[config.mk]
export PLATFORM = asap7
export DESIGN_NAME = mem_access_unit_flat
export DESIGN_NICKNAME = d
export VERILOG_FILES = /design/src/rtl/mem_access_unit_if.sv /design/src/rtl/mem_access_unit.sv /design/src/flat_wrapper.sv
export SDC_FILE = /design/constraint.sdc
export NUM_CORES = 1
export LEC_CHECK = 0
export BUFFER_PORTS_ARGS = -buffer_cell BUFx2_ASAP7_75t_R
export CAP_MARGIN = 20
export CORE_ASPECT_RATIO = 1.25
export CORE_MARGIN = 1.5
export CORE_UTILIZATION = 40
export CORNER = TC
export DETAILED_ROUTE_END_ITERATION = 8
export GPL_ROUTABILITY_DRIVEN = 0
export PLACE_DENSITY = 0.73
export SYNTH_ARGS = -nofsm -noshare
export SYNTH_HDL_FRONTEND = slang
export SYNTH_SLANG_ARGS = --single-unit
[constraint.sdc]
# times in ps, capacitances in fF
create_clock -name clk -period 270 [get_ports clk]
set_input_delay 54 -clock clk [delete_from_list [all_inputs] [get_ports clk]]
set_output_delay 54 -clock clk [all_outputs]
set_load 2 [all_outputs]
[src/rtl/mem_access_unit_if.sv]
// Handshake and bus bundle around mem_access_unit: execute-stage offer,
// data-memory req/ack port and write-back record.
// master: the memory-access stage itself; slave: the surrounding pipeline,
// i.e. the execute stage, the data memory and the write-back stage.
interface mem_access_unit_if #(
   parameter int DATA_W = 32,
   parameter int ADDR_W = 32,
   parameter int REG_AW = 5
);
   localparam int LANES = DATA_W / 8;

   logic              in_valid;
   logic              in_ready;
   logic              in_load;
   logic              in_store;
   logic [1:0]        in_size;
   logic              in_signed;
   logic [ADDR_W-1:0] in_addr;
   logic [DATA_W-1:0] in_wdata;
   logic [DATA_W-1:0] in_result;
   logic [REG_AW-1:0] in_rd;
   logic              in_rwr;

   logic              mem_req;
   logic              mem_we;
   logic [ADDR_W-1:0] mem_addr;
   logic [LANES-1:0]  mem_wmask;
   logic [DATA_W-1:0] mem_wdata;
   logic [DATA_W-1:0] mem_rdata;
   logic              mem_ack;

   logic              wb_valid;
   logic [DATA_W-1:0] wb_data;
   logic [REG_AW-1:0] wb_rd;
   logic              wb_rwr;
   logic              wb_exc;

   modport master (
      input  in_valid, in_load, in_store, in_size, in_signed, in_addr,
             in_wdata, in_result, in_rd, in_rwr, mem_rdata, mem_ack,
      output in_ready, mem_req, mem_we, mem_addr, mem_wmask, mem_wdata,
             wb_valid, wb_data, wb_rd, wb_rwr, wb_exc
   );

   modport slave (
      output in_valid, in_load, in_store, in_size, in_signed, in_addr,
             in_wdata, in_result, in_rd, in_rwr, mem_rdata, mem_ack,
      input  in_ready, mem_req, mem_we, mem_addr, mem_wmask, mem_wdata,
             wb_valid, wb_data, wb_rd, wb_rwr, wb_exc
   );
endinterface

[src/rtl/mem_access_unit.sv]
// mem_access_unit: memory stage between execute and write-back.
// Accepts one operation per handshake in IDLE. Non-memory operations and
// misaligned accesses produce a write-back record one cycle later; aligned
// loads/stores hold a req/ack bus transaction in BUSY, then write back the
// lane-extracted, extended load data (or the forwarded result for stores).
module mem_access_unit #(
   parameter int DATA_W = 32,
   parameter int ADDR_W = 32,
   parameter int REG_AW = 5
) (
   input logic               clk,
   input logic               rst,
   mem_access_unit_if.master bus
);
   localparam int LANES = DATA_W / 8;
   localparam int OFF_W = $clog2(LANES);

   typedef enum logic [0:0] {ST_IDLE = 1'b0, ST_BUSY = 1'b1} state_t;

   // Byte-lane enables for a 2^size byte access starting at lane off.
   function automatic logic [LANES-1:0] lane_mask(input logic [1:0] size,
                                                  input logic [OFF_W-1:0] off);
      logic [LANES-1:0] base;
      for (int i = 0; i < LANES; i++) base[i] = (i < (32'sd1 <<< size));
      return base << off;
   endfunction

   // Address error when the low address bits are not a multiple of 2^size.
   function automatic logic misaligned(input logic [1:0] size, input logic [2:0] low);
      case (size)
         2'd0:    return 1'b0;
         2'd1:    return low[0];
         2'd2:    return |low[1:0];
         default: return |low;
      endcase
   endfunction

   // Move the addressed lanes down to bit 0 and sign/zero-extend them.
   function automatic logic [DATA_W-1:0] load_extend(input logic [DATA_W-1:0] raw,
                                                     input logic [OFF_W-1:0]  off,
                                                     input logic [1:0]        size,
                                                     input logic              sgn);
      logic [DATA_W-1:0] sh;
      logic [DATA_W-1:0] res;
      logic              fill;
      sh = raw >> {off, 3'b000};
      case (size)
         2'd0:    fill = sgn & sh[7];
         2'd1:    fill = sgn & sh[15];
         2'd2:    fill = sgn & sh[31];
         default: fill = sgn & sh[DATA_W-1];
      endcase
      for (int i = 0; i < DATA_W; i++) res[i] = (i < (32'sd8 <<< size)) ? sh[i] : fill;
      return res;
   endfunction

   state_t            state_r, state_next_s;
   logic              accept_s;
   logic [1:0]        size_eff_s;
   logic [OFF_W-1:0]  off_s;
   logic              is_mem_s;
   logic              is_load_s;
   logic              misaligned_s;
   logic [LANES-1:0]  mask_s;

   logic              mem_req_r, mem_we_r;
   logic [ADDR_W-1:0] mem_addr_r;
   logic [LANES-1:0]  mem_wmask_r;
   logic [DATA_W-1:0] mem_wdata_r;
   logic              wb_valid_r, wb_rwr_r, wb_exc_r;
   logic [DATA_W-1:0] wb_data_r;
   logic [REG_AW-1:0] wb_rd_r;

   logic              cap_load_r, cap_signed_r, cap_rwr_r;
   logic [1:0]        cap_size_r;
   logic [OFF_W-1:0]  cap_off_r;
   logic [REG_AW-1:0] cap_rd_r;
   logic [DATA_W-1:0] cap_result_r;

   // Decode the offered operation; doubleword on a 32-bit bus is a word.
   always_comb begin
      if ((LANES == 32'sd4) && (bus.in_size == 2'd3)) size_eff_s = 2'd2;
      else size_eff_s = bus.in_size;
      off_s        = bus.in_addr[OFF_W-1:0];
      is_load_s    = bus.in_load;
      is_mem_s     = bus.in_load | bus.in_store;
      misaligned_s = is_mem_s & misaligned(size_eff_s, bus.in_addr[2:0]);
      mask_s       = lane_mask(size_eff_s, off_s);
   end

   // State register; reset abandons any outstanding transaction.
   always_ff @(posedge clk or negedge rst) begin
      if (!rst) state_r <= ST_IDLE;
      else      state_r <= state_next_s;
   end

   // Next state: only aligned memory operations enter BUSY; ack returns to IDLE.
   always_comb begin
      state_next_s = state_r;
      accept_s     = 1'b0;
      case (state_r)
         ST_IDLE: begin
            if (bus.in_valid) begin
               accept_s = 1'b1;
               if (is_mem_s && !misaligned_s) state_next_s = ST_BUSY;
               else state_next_s = ST_IDLE;
            end else begin
               state_next_s = ST_IDLE;
            end
         end
         ST_BUSY: begin
            if (bus.mem_ack) state_next_s = ST_IDLE;
            else state_next_s = ST_BUSY;
         end
         default: state_next_s = ST_IDLE;
      endcase
   end

   // Bus outputs, captured operation fields and the write-back record.
   always_ff @(posedge clk or negedge rst) begin
      if (!rst) begin
         mem_req_r    <= 1'b0;
         mem_we_r     <= 1'b0;
         mem_addr_r   <= '0;
         mem_wmask_r  <= '0;
         mem_wdata_r  <= '0;
         wb_valid_r   <= 1'b0;
         wb_data_r    <= '0;
         wb_rd_r      <= '0;
         wb_rwr_r     <= 1'b0;
         wb_exc_r     <= 1'b0;
         cap_load_r   <= 1'b0;
         cap_signed_r <= 1'b0;
         cap_rwr_r    <= 1'b0;
         cap_size_r   <= 2'd0;
         cap_off_r    <= '0;
         cap_rd_r     <= '0;
         cap_result_r <= '0;
      end else begin
         wb_valid_r <= 1'b0;
         if (accept_s && !is_mem_s) begin
            wb_valid_r <= 1'b1;
            wb_data_r  <= bus.in_result;
            wb_rd_r    <= bus.in_rd;
            wb_rwr_r   <= bus.in_rwr;
            wb_exc_r   <= 1'b0;
         end else if (accept_s && misaligned_s) begin
            wb_valid_r <= 1'b1;
            wb_data_r  <= bus.in_result;
            wb_rd_r    <= bus.in_rd;
            wb_rwr_r   <= 1'b0;
            wb_exc_r   <= 1'b1;
         end else if (accept_s) begin
            mem_req_r    <= 1'b1;
            mem_we_r     <= ~is_load_s;
            mem_addr_r   <= {bus.in_addr[ADDR_W-1:OFF_W], {OFF_W{1'b0}}};
            mem_wmask_r  <= mask_s;
            mem_wdata_r  <= bus.in_wdata << {off_s, 3'b000};
            cap_load_r   <= is_load_s;
            cap_signed_r <= bus.in_signed;
            cap_rwr_r    <= bus.in_rwr;
            cap_size_r   <= size_eff_s;
            cap_off_r    <= off_s;
            cap_rd_r     <= bus.in_rd;
            cap_result_r <= bus.in_result;
         end else if ((state_r == ST_BUSY) && bus.mem_ack) begin
            mem_req_r  <= 1'b0;
            wb_valid_r <= 1'b1;
            wb_data_r  <= cap_load_r ? load_extend(bus.mem_rdata, cap_off_r, cap_size_r, cap_signed_r)
                                     : cap_result_r;
            wb_rd_r    <= cap_rd_r;
            wb_rwr_r   <= cap_load_r & cap_rwr_r;
            wb_exc_r   <= 1'b0;
         end
      end
   end

   assign bus.in_ready  = (state_r == ST_IDLE);
   assign bus.mem_req   = mem_req_r;
   assign bus.mem_we    = mem_we_r;
   assign bus.mem_addr  = mem_addr_r;
   assign bus.mem_wmask = mem_wmask_r;
   assign bus.mem_wdata = mem_wdata_r;
   assign bus.wb_valid  = wb_valid_r;
   assign bus.wb_data   = wb_data_r;
   assign bus.wb_rd     = wb_rd_r;
   assign bus.wb_rwr    = wb_rwr_r;
   assign bus.wb_exc    = wb_exc_r;
endmodule

[src/flat_wrapper.sv]
// flat-port wrapper written by rule: the top's interface ports become plain ports
module mem_access_unit_flat 
#(
   parameter int DATA_W = 32,
   parameter int ADDR_W = 32,
   parameter int REG_AW = 5
)
  (clk, rst, bus_in_valid, bus_in_load, bus_in_store, bus_in_size, bus_in_signed, bus_in_addr, bus_in_wdata, bus_in_result, bus_in_rd, bus_in_rwr, bus_mem_rdata, bus_mem_ack, bus_in_ready, bus_mem_req, bus_mem_we, bus_mem_addr, bus_mem_wmask, bus_mem_wdata, bus_wb_valid, bus_wb_data, bus_wb_rd, bus_wb_rwr, bus_wb_exc);
  mem_access_unit_if #(.DATA_W(DATA_W), .ADDR_W(ADDR_W), .REG_AW(REG_AW)) bus_i ();
  input logic clk;
  input logic rst;
  input wire logic [$bits(bus_i.in_valid)-1:0] bus_in_valid;
  input wire logic [$bits(bus_i.in_load)-1:0] bus_in_load;
  input wire logic [$bits(bus_i.in_store)-1:0] bus_in_store;
  input wire logic [$bits(bus_i.in_size)-1:0] bus_in_size;
  input wire logic [$bits(bus_i.in_signed)-1:0] bus_in_signed;
  input wire logic [$bits(bus_i.in_addr)-1:0] bus_in_addr;
  input wire logic [$bits(bus_i.in_wdata)-1:0] bus_in_wdata;
  input wire logic [$bits(bus_i.in_result)-1:0] bus_in_result;
  input wire logic [$bits(bus_i.in_rd)-1:0] bus_in_rd;
  input wire logic [$bits(bus_i.in_rwr)-1:0] bus_in_rwr;
  input wire logic [$bits(bus_i.mem_rdata)-1:0] bus_mem_rdata;
  input wire logic [$bits(bus_i.mem_ack)-1:0] bus_mem_ack;
  output wire logic [$bits(bus_i.in_ready)-1:0] bus_in_ready;
  output wire logic [$bits(bus_i.mem_req)-1:0] bus_mem_req;
  output wire logic [$bits(bus_i.mem_we)-1:0] bus_mem_we;
  output wire logic [$bits(bus_i.mem_addr)-1:0] bus_mem_addr;
  output wire logic [$bits(bus_i.mem_wmask)-1:0] bus_mem_wmask;
  output wire logic [$bits(bus_i.mem_wdata)-1:0] bus_mem_wdata;
  output wire logic [$bits(bus_i.wb_valid)-1:0] bus_wb_valid;
  output wire logic [$bits(bus_i.wb_data)-1:0] bus_wb_data;
  output wire logic [$bits(bus_i.wb_rd)-1:0] bus_wb_rd;
  output wire logic [$bits(bus_i.wb_rwr)-1:0] bus_wb_rwr;
  output wire logic [$bits(bus_i.wb_exc)-1:0] bus_wb_exc;
  assign bus_i.in_valid = bus_in_valid;
  assign bus_i.in_load = bus_in_load;
  assign bus_i.in_store = bus_in_store;
  assign bus_i.in_size = bus_in_size;
  assign bus_i.in_signed = bus_in_signed;
  assign bus_i.in_addr = bus_in_addr;
  assign bus_i.in_wdata = bus_in_wdata;
  assign bus_i.in_result = bus_in_result;
  assign bus_i.in_rd = bus_in_rd;
  assign bus_i.in_rwr = bus_in_rwr;
  assign bus_i.mem_rdata = bus_mem_rdata;
  assign bus_i.mem_ack = bus_mem_ack;
  assign bus_in_ready = bus_i.in_ready;
  assign bus_mem_req = bus_i.mem_req;
  assign bus_mem_we = bus_i.mem_we;
  assign bus_mem_addr = bus_i.mem_addr;
  assign bus_mem_wmask = bus_i.mem_wmask;
  assign bus_mem_wdata = bus_i.mem_wdata;
  assign bus_wb_valid = bus_i.wb_valid;
  assign bus_wb_data = bus_i.wb_data;
  assign bus_wb_rd = bus_i.wb_rd;
  assign bus_wb_rwr = bus_i.wb_rwr;
  assign bus_wb_exc = bus_i.wb_exc;
  mem_access_unit #(.DATA_W(DATA_W), .ADDR_W(ADDR_W), .REG_AW(REG_AW)) u_core (.clk(clk), .rst(rst), .bus(bus_i));
endmodule
# Word level (Yosys, flattened, before mapping)
# Cells that the tools add are included.
# Widths: inputs -> output; s select.
[classes]
n_mux = 63
n_lt_le_gt_ge = 36
eq_ne = 5
bitwise = 10
n_reduce_logical = 15
shift = 5
[ops]
columns = ["operator", "n"]
rows = [
  ["$lt 6x32->1 const A", 16],
  ["$lt 5x32->1 const A", 8],
  ["$mux 32", 5],
  ["$lt 3x32->1 const A", 4],
  ["$lt 4x32->1 const A", 4],
  ["$lt 1x32->1 const A", 2],
  ["$lt 2x32->1 const A", 2],
  ["$mux 1", 50],
  ["$shl 32x5->32", 1],
  ["$shr 32x5->32", 1],
  ["$sshl 2x2->32 const A", 1],
  ["$sshl 5x2->32 const A", 1],
  ["$mux 5", 4],
  ["$reduce_and 3->1", 2],
  ["$and 1x1->1", 5],
  ["$eq 2x1->1 const B", 2],
  ["$eq 2x2->1 const B", 2],
  ["$logic_and 1x1->1", 4],
  ["$logic_not 2->1", 2],
  ["$not 1->1", 4],
  ["$pmux 1 s2", 2],
  ["$shl 4x2->4", 1],
  ["$ne 3x3->1 const B", 1],
  ["$pmux 1 s3", 1],
  ["8 further kinds", 9],
]
[totals]
reg_bits = 153
word_cells = 152

# Logic depth before layout (Yosys ltp)
# Gate-level depths: netlist (run 1).
[logic_depth]
ltp_word = 10
ltp_mapped = 8
ltp_nobuf = 5

# Least setup slack after synthesis (run 1)
# No wires, ideal clock.
[synth_path]
path_type = "reg2reg"
start = "register u_core.state_r"
end = "register u_core.mem_wmask_r[2], in the netlist u_core.bus.mem_wmask[2]"
required_ps = 243.1
t_arrival_ps = 240.7
setup_slack_ps = 2.3
setup_ps = 26.9
stages_incl_launch_ff = 7
path_cell_list = "DFFASRHQNx1 > NAND2x1 > AO31x2 > NAND2x1 > BUFx2 > AO221x1 > OAI21x1"
[synth_between]
elab_chain_cells = 4
elab_cells_between_ends = 6
classes_between = "1 x mux; 2 x bitwise; 3 x reduce/logical"
[synth_lines]
columns = ["element", "line_no", "rtl"]
rows = [
  ["start: declaration", "mem_access_unit.sv:57", "state_t state_r, state_next_s;"],
  ["start signal: assignment", "mem_access_unit.sv:94", "else state_r <= state_next_s;"],
  ["$mux 1 *", "mem_access_unit.sv:101", "case (state_r)"],
  ["$logic_and 1x1->1 (on tied branches)", "mem_access_unit.sv:141, mem_access_unit.sv:147", ""],
  ["$not 1->1 (no source line)", "n/a", ""],
  ["$reduce_and 3->1 (no source line) *", "n/a", ""],
  ["end signal: assignment", "mem_access_unit.sv:157", "mem_wmask_r <= mask_s;"],
  ["end: declaration", "mem_access_unit.sv:68", "logic [LANES-1:0] mem_wmask_r;"],
]
# Every way passes the cells marked *; elsewhere a longest branch is shown, timed or not.
# A chain may end at the register's enable or synchronous reset.

# Final worst setup path (run 1)
[layout_path]
start = "register u_core.state_r"
end = "register u_core.mem_wdata_r[28], in the netlist u_core.bus.mem_wdata[28]"
[layout_between]
elab_chain_cells = 4
elab_cells_between_ends = 6
classes_between = "1 x mux; 2 x bitwise; 3 x reduce/logical"
[layout_lines]
columns = ["element", "line_no", "rtl"]
rows = [
  ["$mux 1 *", "mem_access_unit.sv:101", ""],
  ["$logic_and 1x1->1 (on tied branches)", "mem_access_unit.sv:141, mem_access_unit.sv:147", ""],
  ["$not 1->1 (no source line)", "n/a", ""],
  ["$reduce_and 3->1 (no source line) *", "n/a", ""],
  ["end signal: assignment", "mem_access_unit.sv:158", "mem_wdata_r <= bus.in_wdata << {off_s, 3'b000};"],
  ["end: declaration", "mem_access_unit.sv:69", "logic [DATA_W-1:0] mem_wdata_r;"],
]
# Marks and branches as above.

==> results of run 1 <==
kinds of logic after synthesis:
family	share of synthesized area
compound gates	0.2538
flops	0.4614
other cells	0.0006959
buf+inv	0.09882
simple gates	0.1853
metal layers:
layer / up-vias / share of wire
M2: 5844 / 0.33
M5: 0 / 0.035
M4: 128 / 0.13
M7: - / 0
M6: 0 / 0
M3: 842 / 0.50
M1: 3983 / -
state kept, by name, summed over array words and instances, names as in the netlist, 2 cells and up:
| name | flops |
|---|---|
| u_core.bus.mem_wmask | 4 |
| u_core.cap_size_r | 2 |
| u_core.bus.mem_addr | 30 |
| u_core.bus.wb_data | 32 |
| u_core.cap_off_r | 2 |
| u_core.bus.mem_wdata | 32 |
| u_core.bus.wb_rd | 5 |
| u_core.cap_result_r | 32 |
| u_core.cap_rd_r | 5 |
cell usage after synthesis (7+ instances only):
master         n
AO221x1       23
AO21x2        11
OA21x2        15
AO22x1        14
OAI21x1       12
NOR2x1        49
DFFASRHQNx1  153
AOI211x1       7
BUFx3         15
OR4x1         18
AOI21x1       10
NAND2x1       30
OA211x2       32
AND2x2        54
BUFx2         44
AO21x1       177
OR2x2          9
INVx1        127
OR3x1         12
AND3x1        85
power by group through the flow:
stage | logic (µW) | clock network (µW) | registers, µW
after global routing | 1410 | 625 | 1010
after floorplan | 963 | 0 | 1000
after global placement | 1300 | 0 | 1010
after CTS | 1340 | 601 | 1000
final | 1340 | 595 | 1000
after detailed placement | 1310 | 0 | 1010
critical path, stage by stage (launching register included):
cell	delay, ps
DFFASRHQNx1	69
BUFx3	27
AND2x2	29
AND2x4	31
BUFx6f	24
OA211x2	45
AO21x1	22
metrics by stage:
step	total power, µW	hold WS, ps	setup slack [ps]
after floorplan	1965	32.84	2.324
after global placement	2312	56.65	6.932
after detailed placement	2322	57.51	2.485
after CTS	2940	0.1330	4.356
after global routing	3052	0.8209	-0.03755
final	2942	7.227	4.731
what timing repair did:
item                                   4_1_cts  5_1_grt
pin swaps                                    0        2
cloned                                       0        0
hold buffers                                80       26
resized for setup                            0       10
setup buffers                                2        0
endpoints found under the hold margin      121       31
setup endpoints to repair                    1       32
cell type report:
| class | count | area [µm²] | area share |
|---|---|---|---|
| Tie cell | 155 | 6.780 | 0.04057 |
| Multi-Input combinational cell | 567 | 55.37 | 0.3313 |
| Inverter | 128 | 5.628 | 0.03367 |
| Sequential cell | 153 | 58.00 | 0.3470 |
| Clock buffer | 22 | 4.097 | 0.02451 |
| Timing Repair Buffer | 409 | 32.27 | 0.1931 |
| Clock inverter | 9 | 0.7873 | 0.004711 |
| Tap cell | 144 | 4.199 | 0.02512 |
layout by cell type (no fill, tap or decap), drive strengths merged:
master     count
INV          137
AND4           1
AO221         23
AND3          85
AO31           2
AO32           1
AO21         188
AOI211         7
TIELO          2
NAND2         31
TIEHI        153
AOI21         10
AND2          56
OA21          15
AO22          14
NOR2          49
AO211          2
OA211         32
BUF          431
OR2            9
OAI21         12
DFFASRHQN    153
OR3           12
OR4           18
final timing paths:
check / startpoint / to / slack (ps) / depth (start not counted)
max in group asynchronous: rst / u_core.bus.mem_wdata[4] / 185 / 4
min in group asynchronous: rst / u_core.bus.mem_addr[29] / 14 / 4
worst max-delay path: u_core.state_r / u_core.bus.mem_wdata[28] / 5 / 6
worst min-delay path: bus_in_result[21] / u_core.cap_result_r[21] / 7 / 3
worst min register to register: u_core.bus.mem_wmask[2] / u_core.bus.mem_wmask[2] / 56 / 1
worst max register to register: u_core.state_r / u_core.bus.mem_wdata[28] / 5 / 6
==> summary.txt, run 1 <==
Global route
  – Gr ovfl total: 0
  – Most Used Layer, Global Route: M2
  – M4 Usage GRT: 0.04496
  – M2 Use GR: 0.2074
  – GRT M3 Usage: 0.1978
  – Vias in the first global route: 9884
  – Largest net degree at the start of global routing: 48
  – First-pass GRT wire length: 5409 µm
  – GRT Util Overall: 0.09789

Synth
  – Area contributors post-synth: DFFASRHQNx1 (46%), AO21x1 (12%), AND3x1 (5.9%)
  – Post-Syn Area per Cell: 0.1365 µm²
  – Synth top area share: 0.4614
  – Syn Inst Count: 921
  – Total of warnings raised by yosys: 1
  – Synthesized flop and latch total: 153
  – Post-synthesis sequential area ratio: 0.4614
  – Post-synth ARST share: 1.000
  – Syn Std Cell Area: 125.7 µm²
  – Synth Flop Type: DFFASRHQNx1
  – Leading area contributor after synthesis: DFFASRHQNx1
  – Cell variety after synth: 32

Layout
  – Post-layout util: 0.5434
  – Non-filler cells, final: 1587
  – Share of layout cells above drive strength 1: 0.3950
  – Inserted Diodes: 0
  – Final #Nets: 1574
  – # fillers: 1578
  – P&R area growth vs syn: 32.95%
  – Design Area, Final: 167.1 µm²

Power and ir drop
  – Switching share of total power: 0.3616
  – Sw power: 1064 µW
  – P_int: 1878 µW
  – Clock Power Share: 0.202
  – Pwr per Cell Area: 17600 nW/µm²
  – Reg power frac: 0.340
  – Leak: 0.1157 µW
  – VDD IR max: 7955 µV
  – Combinational share of power: 0.457

Detailed routing
  – Antenna violation net count after detailed routing: 0
  – Drt via density: 6.803
  – M3 wire length: 1778 µm
  – Final wirelength: 3579 µm
  – WL M2: 1198 µm
  – Routed len/inst: 2.255 µm
  – Residual DRC: 0
  – Vias: 10800
  – M4 WL post-DR: 474 µm
  – First DRT Iteration DRCs: 291
  – DR pass1 iterations: 4

Floorplanning
  – I/O pin cnt: 254
  – Initial Util: 0.4087
  – Die area: 430.3 µm²
  – Die Wd: 18.86 µm
  – Die Y: 22.82 µm
  – Site row count: 72
  – Core Region: 307.6 µm²

Placement
  – DP Cell Count: 1448
  – Placed cell areas: 153.9 µm²
  – Buffers added on ports: 251
  – Detail Placement HPWL: 2622 µm

Critical path
  – Critical path type: reg -> reg
  – Req. time, crit path: 349 ps
  – Crit path arrival time: 344 ps
  – CP endpoint kind: register
  – Highest fanout seen on the critical path: 21
  – CP Launch Type: register

Run
  – Max-cap viol count: 0

Timing
  – Endpoints failing hold: 0
  – Setup TNS: 0 ps
  – Final Max Slew Viols: 0
  – # setup viols final: 0
  – Rel. slew slack: 0.5889
  – Highest clock rate: 3770 MHz
  – Period utilization: 0.9825
  – Worst-margin pin slew: 131.5 ps
  – Crit path time final: 265.3 ps
  – Setup Skew: 7.632 ps

CTS
  – Inserted Clock Buffers: 17
  – Clk buf depth: 2
  – CTS tree: built
  – H-tree levels: 4
  – Root Driver: BUFx4
  – Register clock-pin slew on the reported worst setup and hold paths: 16 ps
  – Clock Latency Late Sink: 88 ps
  – Clk sink count: 153

Run status
  – Status: finished, final reports clean

Min path
  – Hold WC Path Type: in -> reg
(Power assumes the default switching activity.)
==> run 2: changes to the inputs <==
CORE_UTILIZATION = 35   (was 40)
PLACE_DENSITY = 0.67   (was 0.73)
==> run 2 against run 1 <==
Non-clock buffer count is 4 higher; combinational power hardly changed; largest cell class unchanged; final cell count is 0.95% higher; register-to-register slack hardly changed; fmax is 0.21% lower; routed wire length is 1.5% higher.
==> summary.txt, run 2 (synthesized netlist as in run 1, its figures left out) <==
Detailed routing
  – Antenna violation net count after detailed routing: 0 (unchanged)
  – Final wirelength: 3631 µm (+1.5%)
  – Drt via density: 6.694 (-1.6%)
  – Routed len/inst: 2.267 µm (+0.50%)
  – Residual DRC: 0 (unchanged)
  – Vias: 10720 (-0.68%)
  – First DRT Iteration DRCs: 260 (-11%)
  – DR pass1 iterations: 4 (unchanged)

Min path
  – Hold path cells: 3 (unchanged)
  – Hold path start: bus_in_result[2]
  – Hold EP: u_core.cap_result_r[2]
  – Hold WC Path Type: in -> reg

Critical path
  – Worst R2R Setup Slack: 4 ps (about the same)
  – Worst reg2reg path depth: 6 (unchanged)
  – Critical path type: reg -> reg
  – Worst R2R Start: u_core.state_r
  – CP Launch Type: register
  – CP endpoint kind: register
  – Highest fanout seen on the critical path: 23 (+9.5%)
  – Worst reg2reg path endpoint: u_core.bus.mem_wdata[22]
  – Max incr delay on CP: 68 ps (about the same)
  – Req. time, crit path: 337 ps (-12 ps)
  – Crit path arrival time: 333 ps (-11 ps)
  – Crit-path cells: BUFx3 -> AND2x2 -> NAND2x1 -> BUFx6f -> AO221x1 -> OA21x2
  – Critical-path top delay cell: DFFASRHQNx1

Global route
  – Gr ovfl total: 0 (unchanged)
  – Vias in the first global route: 9877 (-0.071%)
  – GRT Util Overall: 0.08972 (-0.008177)
  – Largest net degree at the start of global routing: 40 (-17%)
  – First-pass GRT wire length: 5495 µm (+1.6%)

Timing
  – RSZ-0062 raised after global routing: true
  – Final Max Slew Viols: 0 (unchanged)
  – Setup Skew: 6.065 ps (-1.567 ps)
  – # setup viols final: 0 (unchanged)
  – Endpoints failing hold: 0 (unchanged)
  – Setup TNS: 0 ps (unchanged)
  – Rel. slew slack: 0.6494 (+0.06043)
  – Setup WS post-layout: 4.167 ps (-0.5642 ps)
  – Crit path time final: 265.8 ps (+0.5642 ps)
  – Worst hold margin: 6.375 ps (-0.8521 ps)
  – Worst-margin pin slew: 112.2 ps (-19.34 ps)
  – Highest clock rate: 3762 MHz (-0.21%)
  – Period utilization: 0.9846 (+0.002090)

Floorplanning
  – Die area: 482.6 µm² (+12%)
  – Site row count: 78 (+8.3%)
  – Core Region: 356.0 µm² (+16%)
  – Die Wd: 19.95 µm (+5.8%)
  – I/O pin cnt: 254 (unchanged)
  – Die Y: 24.19 µm (+6.0%)
  – Initial Util: 0.3532 (-0.05554)

Layout
  – Inserted Diodes: 0 (unchanged)
  – # fillers: 1835 (+16%)
  – Final #Nets: 1578 (+0.25%)
  – P&R area growth vs syn: 33.91%
  – Share of layout cells above drive strength 1: 0.3963 (+0.001255)
  – Most common cell after layout, fill and taps aside: BUFx2
  – Commonest cells after routing, fill and taps aside: BUFx2 (348), AO21x1 (177), DFFASRHQNx1 (153), TIEHIx1 (153), INVx1 (127)
  – Design Area, Final: 168.3 µm² (+0.72%)

CTS
  – Clk sink count: 153 (unchanged)
  – H-tree levels: 4 (unchanged)
  – Clock Latency Late Sink: 88 ps (about the same)
  – Clk buf depth: 2 (unchanged)
  – CTS tree: built
  – Register clock-pin slew on the reported worst setup and hold paths: 17 ps (about the same)
  – Root Driver: BUFx4
  – Inserted Clock Buffers: 17 (unchanged)

Power and ir drop
  – Leak: 0.1172 µW (+1.3%)
  – VDD IR max: 4803 µV (-40%)
  – Tot Pwr: 2949 µW (+0.24%)
  – Pwr per Cell Area: 17520 nW/µm² (-0.48%)

Run status
  – Status: finished, final reports clean

Placement
  – Detail Placement HPWL: 2710 µm (+3.4%)
  – Placement Setup Slack: 0.5688 ps (-1.917 ps)
  – Placed cell areas: 155.4 µm² (+0.95%)
  – Buffers added on ports: 251 (unchanged)

Run
  – Max-cap viol count: 0 (unchanged)
run 2: cell count changes in the layout (fill, tap and decap cells not counted), moves of 2 or more:
cell	change
BUFx10	-2
AND2x2	+3
BUFx2	-10
INVx4	-2
AND2x4	-4
BUFx3	+6
BUFx6f	+6
INVx3	+2
run 2: report_power, final:
group	total, µW	internal, µW	switching [µW]
combinational	1350	656	690
clock	601	330	271
sequential	1000	899	103
run 2: per-stage QoR:
stage,instances,util
4_1_cts,1587,0.4687
6_report,1602,0.4729
2_1_floorplan,1074,-
5_1_grt,1602,0.4729
3_5_place_dp,1470,0.4365
3_3_place_gp,1470,0.4365
run 2: routing by layer:
metal,global-route usage,part of all wire,routed length [µm],vias to the layer above
M1,-,-,-,3990
M2,0.1938,0.36,1318,5891
M3,0.1809,0.48,1759,712
M4,0.03603,0.11,409,131
M5,0.02891,0.040,145,0
M6,0,0,0,0
M7,0,0,0,-
run 2: what timing repair did:
item / in CTS / in global routing
gates resized for setup: 1 / 8
hold endpoints to repair: 127 / 12
setup buffers: 0 / 3
gates cloned: 0 / 0
pin swaps: 1 / 0
endpoints found under the setup margin: 4 / 56
hold buffers: 87 / 12
run 2: worst max-delay path: cells and delay by family (launching register included):
kind | cells | cell delay [ps]
simple gates | 2 | 53
compound gates | 2 | 53
buf+inv | 2 | 60
flops | 1 | 68
run 2: layout make-up:
class	instances	area (µm²)	share of cell area
clock buffer	21	4.126	0.02451
clock inverter	9	0.9769	0.005803
inverter	128	5.628	0.03343
multi-input combinational	567	55.23	0.3281
sequential	153	58.00	0.3445
tap	156	4.549	0.02702
tie	155	6.780	0.04027
timing repair buffer	413	33.05	0.1963
run 2: how the worst max path moves through the flow:
stage	depth (start not counted)	slack (ps)	start	to
final	6	4	u_core.state_r	u_core.bus.mem_wdata[22]
after global routing	7	-1	u_core.state_r	u_core.cap_result_r[17]
after CTS	6	2	u_core.cap_off_r[0]	u_core.bus.wb_data[27]
after detailed placement	8	0.6	bus_in_addr[0]	u_core.cap_result_r[0]
after global placement	8	5	bus_in_addr[0]	u_core.cap_result_r[17]
after floorplan	6	2	u_core.state_r	u_core.bus.mem_wmask[2]
==> run 3: changes to the inputs <==
CELL_PAD_IN_SITES_DETAIL_PLACEMENT = 1   (was unset)
CELL_PAD_IN_SITES_GLOBAL_PLACEMENT = 1   (was unset)
PLACE_DENSITY = 0.79   (was 0.67)
SLEW_MARGIN = 25   (was unset)
==> run 3 against run 2 <==
The run now ends with setup timing unresolved; first-iteration DRC count is 34% higher; setup slack worse by 6.0 ps; critical path depth is 1 higher; register-to-register slack worse by 6 ps; combinational power is 3% higher; final cell count is 0.25% higher; routed wire length is 8.5% higher; fmax is 2.2% lower; die area stayed put; clock power is 3.8% lower; core utilization is 0.32 points higher; clock-buffer cell count is 1 higher; largest cell class unchanged.
==> summary.txt, run 3 (synthesized netlist as in run 1, its figures left out) <==
Floorplanning
  – Die Wd: 19.95 µm (unchanged)
  – Initial Util: 0.3532 (unchanged)
  – Die Y: 24.19 µm (unchanged)
  – Core Region: 356.0 µm² (unchanged)
  – I/O pin cnt: 254 (unchanged)
  – Site row count: 78 (unchanged)
  – Die area: 482.6 µm² (unchanged)

Power and ir drop
  – Pwr per Cell Area: 17510 nW/µm² (about the same)
  – Leak: 0.1196 µW (+2.0%)
  – VDD IR max: 4442 µV (-7.5%)

Min path
  – Hold WC Path Type: in -> reg

Placement
  – Placed cell areas: 155.7 µm² (+0.21%)
  – Detail Placement HPWL: 2884 µm (+6.4%)
  – Placement Setup Slack: -10.14 ps (-10.70 ps)
  – Buffers added on ports: 251 (unchanged)

Timing
  – Rel. slew slack: 0.6455 (-0.003854)
  – Worst-margin pin slew: 113.4 ps (+1.233 ps)
  – Final Max Slew Viols: 0 (unchanged)
  – Setup Skew: 5.500 ps (-0.5652 ps)
  – Highest clock rate: 3678 MHz (-2.2%)
  – # setup viols final: 10 (+10)
  – RSZ-0062 raised after global routing: true
  – Crit path time final: 271.9 ps (+6.038 ps)
  – Setup WS post-layout: -1.871 ps (-6.038 ps)
  – Setup TNS: -10.33 ps (-10.33 ps)
  – Endpoints failing hold: 0 (unchanged)
  – Period utilization: 1.007 (+0.02236)
  – Worst hold margin: 4.066 ps (-2.309 ps)

CTS
  – Root Driver: BUFx4
  – H-tree levels: 4 (unchanged)
  – Register clock-pin slew on the reported worst setup and hold paths: 17 ps (about the same)
  – Clk sink count: 153 (unchanged)
  – Clk buf depth: 2 (unchanged)
  – Inserted Clock Buffers: 17 (unchanged)
  – Clock Latency Late Sink: 86 ps (-2 ps)
  – CTS tree: built

Detailed routing
  – DR pass1 iterations: 4 (unchanged)
  – Vias: 11040 (+3.0%)
  – First DRT Iteration DRCs: 348 (+34%)
  – Routed len/inst: 2.453 µm (+8.2%)
  – Final wirelength: 3939 µm (+8.5%)
  – Drt via density: 6.877 (+2.7%)
  – Residual DRC: 0 (unchanged)
  – Antenna violation net count after detailed routing: 0 (unchanged)

Run status
  – Status: complete, but fails checks
  – Failing checks: setup timing

Global route
  – Vias in the first global route: 10370 (+5.0%)
  – Largest net degree at the start of global routing: 51 (+28%)
  – Gr ovfl total: 0 (unchanged)
  – GRT Util Overall: 0.09555 (+0.005834)
  – First-pass GRT wire length: 5871 µm (+6.8%)

Critical path
  – Critical path type: reg -> reg
  – Highest fanout seen on the critical path: 31 (+35%)
  – CP endpoint kind: register
  – Crit path arrival time: 350 ps (+17 ps)
  – Req. time, crit path: 348 ps (+11 ps)
  – CP Launch Type: register

Layout
  – Post-layout util: 0.4761 (+0.003195)
  – Commonest cells after routing, fill and taps aside: BUFx2 (339), AO21x1 (177), DFFASRHQNx1 (153), TIEHIx1 (153), INVx1 (127)
  – Design Area, Final: 169.5 µm² (+0.68%)
  – Final #Nets: 1581 (+0.19%)
  – Most common cell after layout, fill and taps aside: BUFx2
  – P&R area growth vs syn: 34.82%
  – Share of layout cells above drive strength 1: 0.4007 (+0.004424)
  – Inserted Diodes: 0 (unchanged)

Run
  – Max-cap viol count: 0 (unchanged)
run 3: worst paths after layout:
path / start / to / slack [ps] / cells after the start
min reg2reg: u_core.bus.mem_we / u_core.bus.mem_we / 58 / 1
min in group asynchronous: rst / u_core.bus.wb_data[18] / 9 / 3
max reg2reg: u_core.state_r / u_core.cap_rd_r[4] / -2 / 7
min: bus_in_result[4] / u_core.cap_result_r[4] / 4 / 3
max in group asynchronous: rst / u_core.bus.wb_data[28] / 204 / 3
max: u_core.state_r / u_core.cap_rd_r[4] / -2 / 7
run 3: worst max-delay path, cell delays in order, from the launching register on:
cell and delay (ps):
DFFASRHQNx1 71, NAND2x1 26, AO31x2 32, BUFx6f 21, AND2x6 29, BUFx12f 29, NOR2x1 15, AO21x1 24
run 3: repair_timing:
| action | CTS | global route |
|---|---|---|
| resized for setup | 6 | 30 |
| endpoints found under the setup margin | 42 | 118 |
| setup buffers | 2 | 8 |
| cloned | 0 | 3 |
| endpoints found under the hold margin | 112 | 4 |
| pin swaps | 1 | 11 |
| hold buffers | 81 | 4 |
run 3: power by group:
group	switching (µW)	internal [µW]
Clock	275	303
Combinational	711	675
Sequential	105	899
Total	1090	1880
run 3: per-stage QoR:
| stage | power, µW | cells |
|---|---|---|
| finish | 2968 | 1606 |
| floorplan | 1965 | 1074 |
| CTS | 2952 | 1591 |
| global route | 3074 | 1606 |
| global placement | 2332 | 1477 |
| detailed placement | 2348 | 1477 |
run 3: final cells by class:
cell class | count | area (µm²)
tap | 156 | 4.549
timing repair buffer | 415 | 33.91
sequential | 153 | 58.00
fill | 2444 | 186.5
multi-input combinational | 568 | 55.74
clock inverter | 9 | 1.035
clock buffer | 22 | 3.835
inverter | 128 | 5.628
tie | 155 | 6.780
run 3: routing by layer:
layer	track usage	wire length, µm	part of all wire	up-vias
M1	-	-	-	3998
M2	0.1995	1405	0.36	6143
M3	0.1986	1949	0.49	769
M4	0.04325	444	0.11	134
M5	0.02535	139	0.035	0
M6	0	0	0	0
M7	0	0	0	-
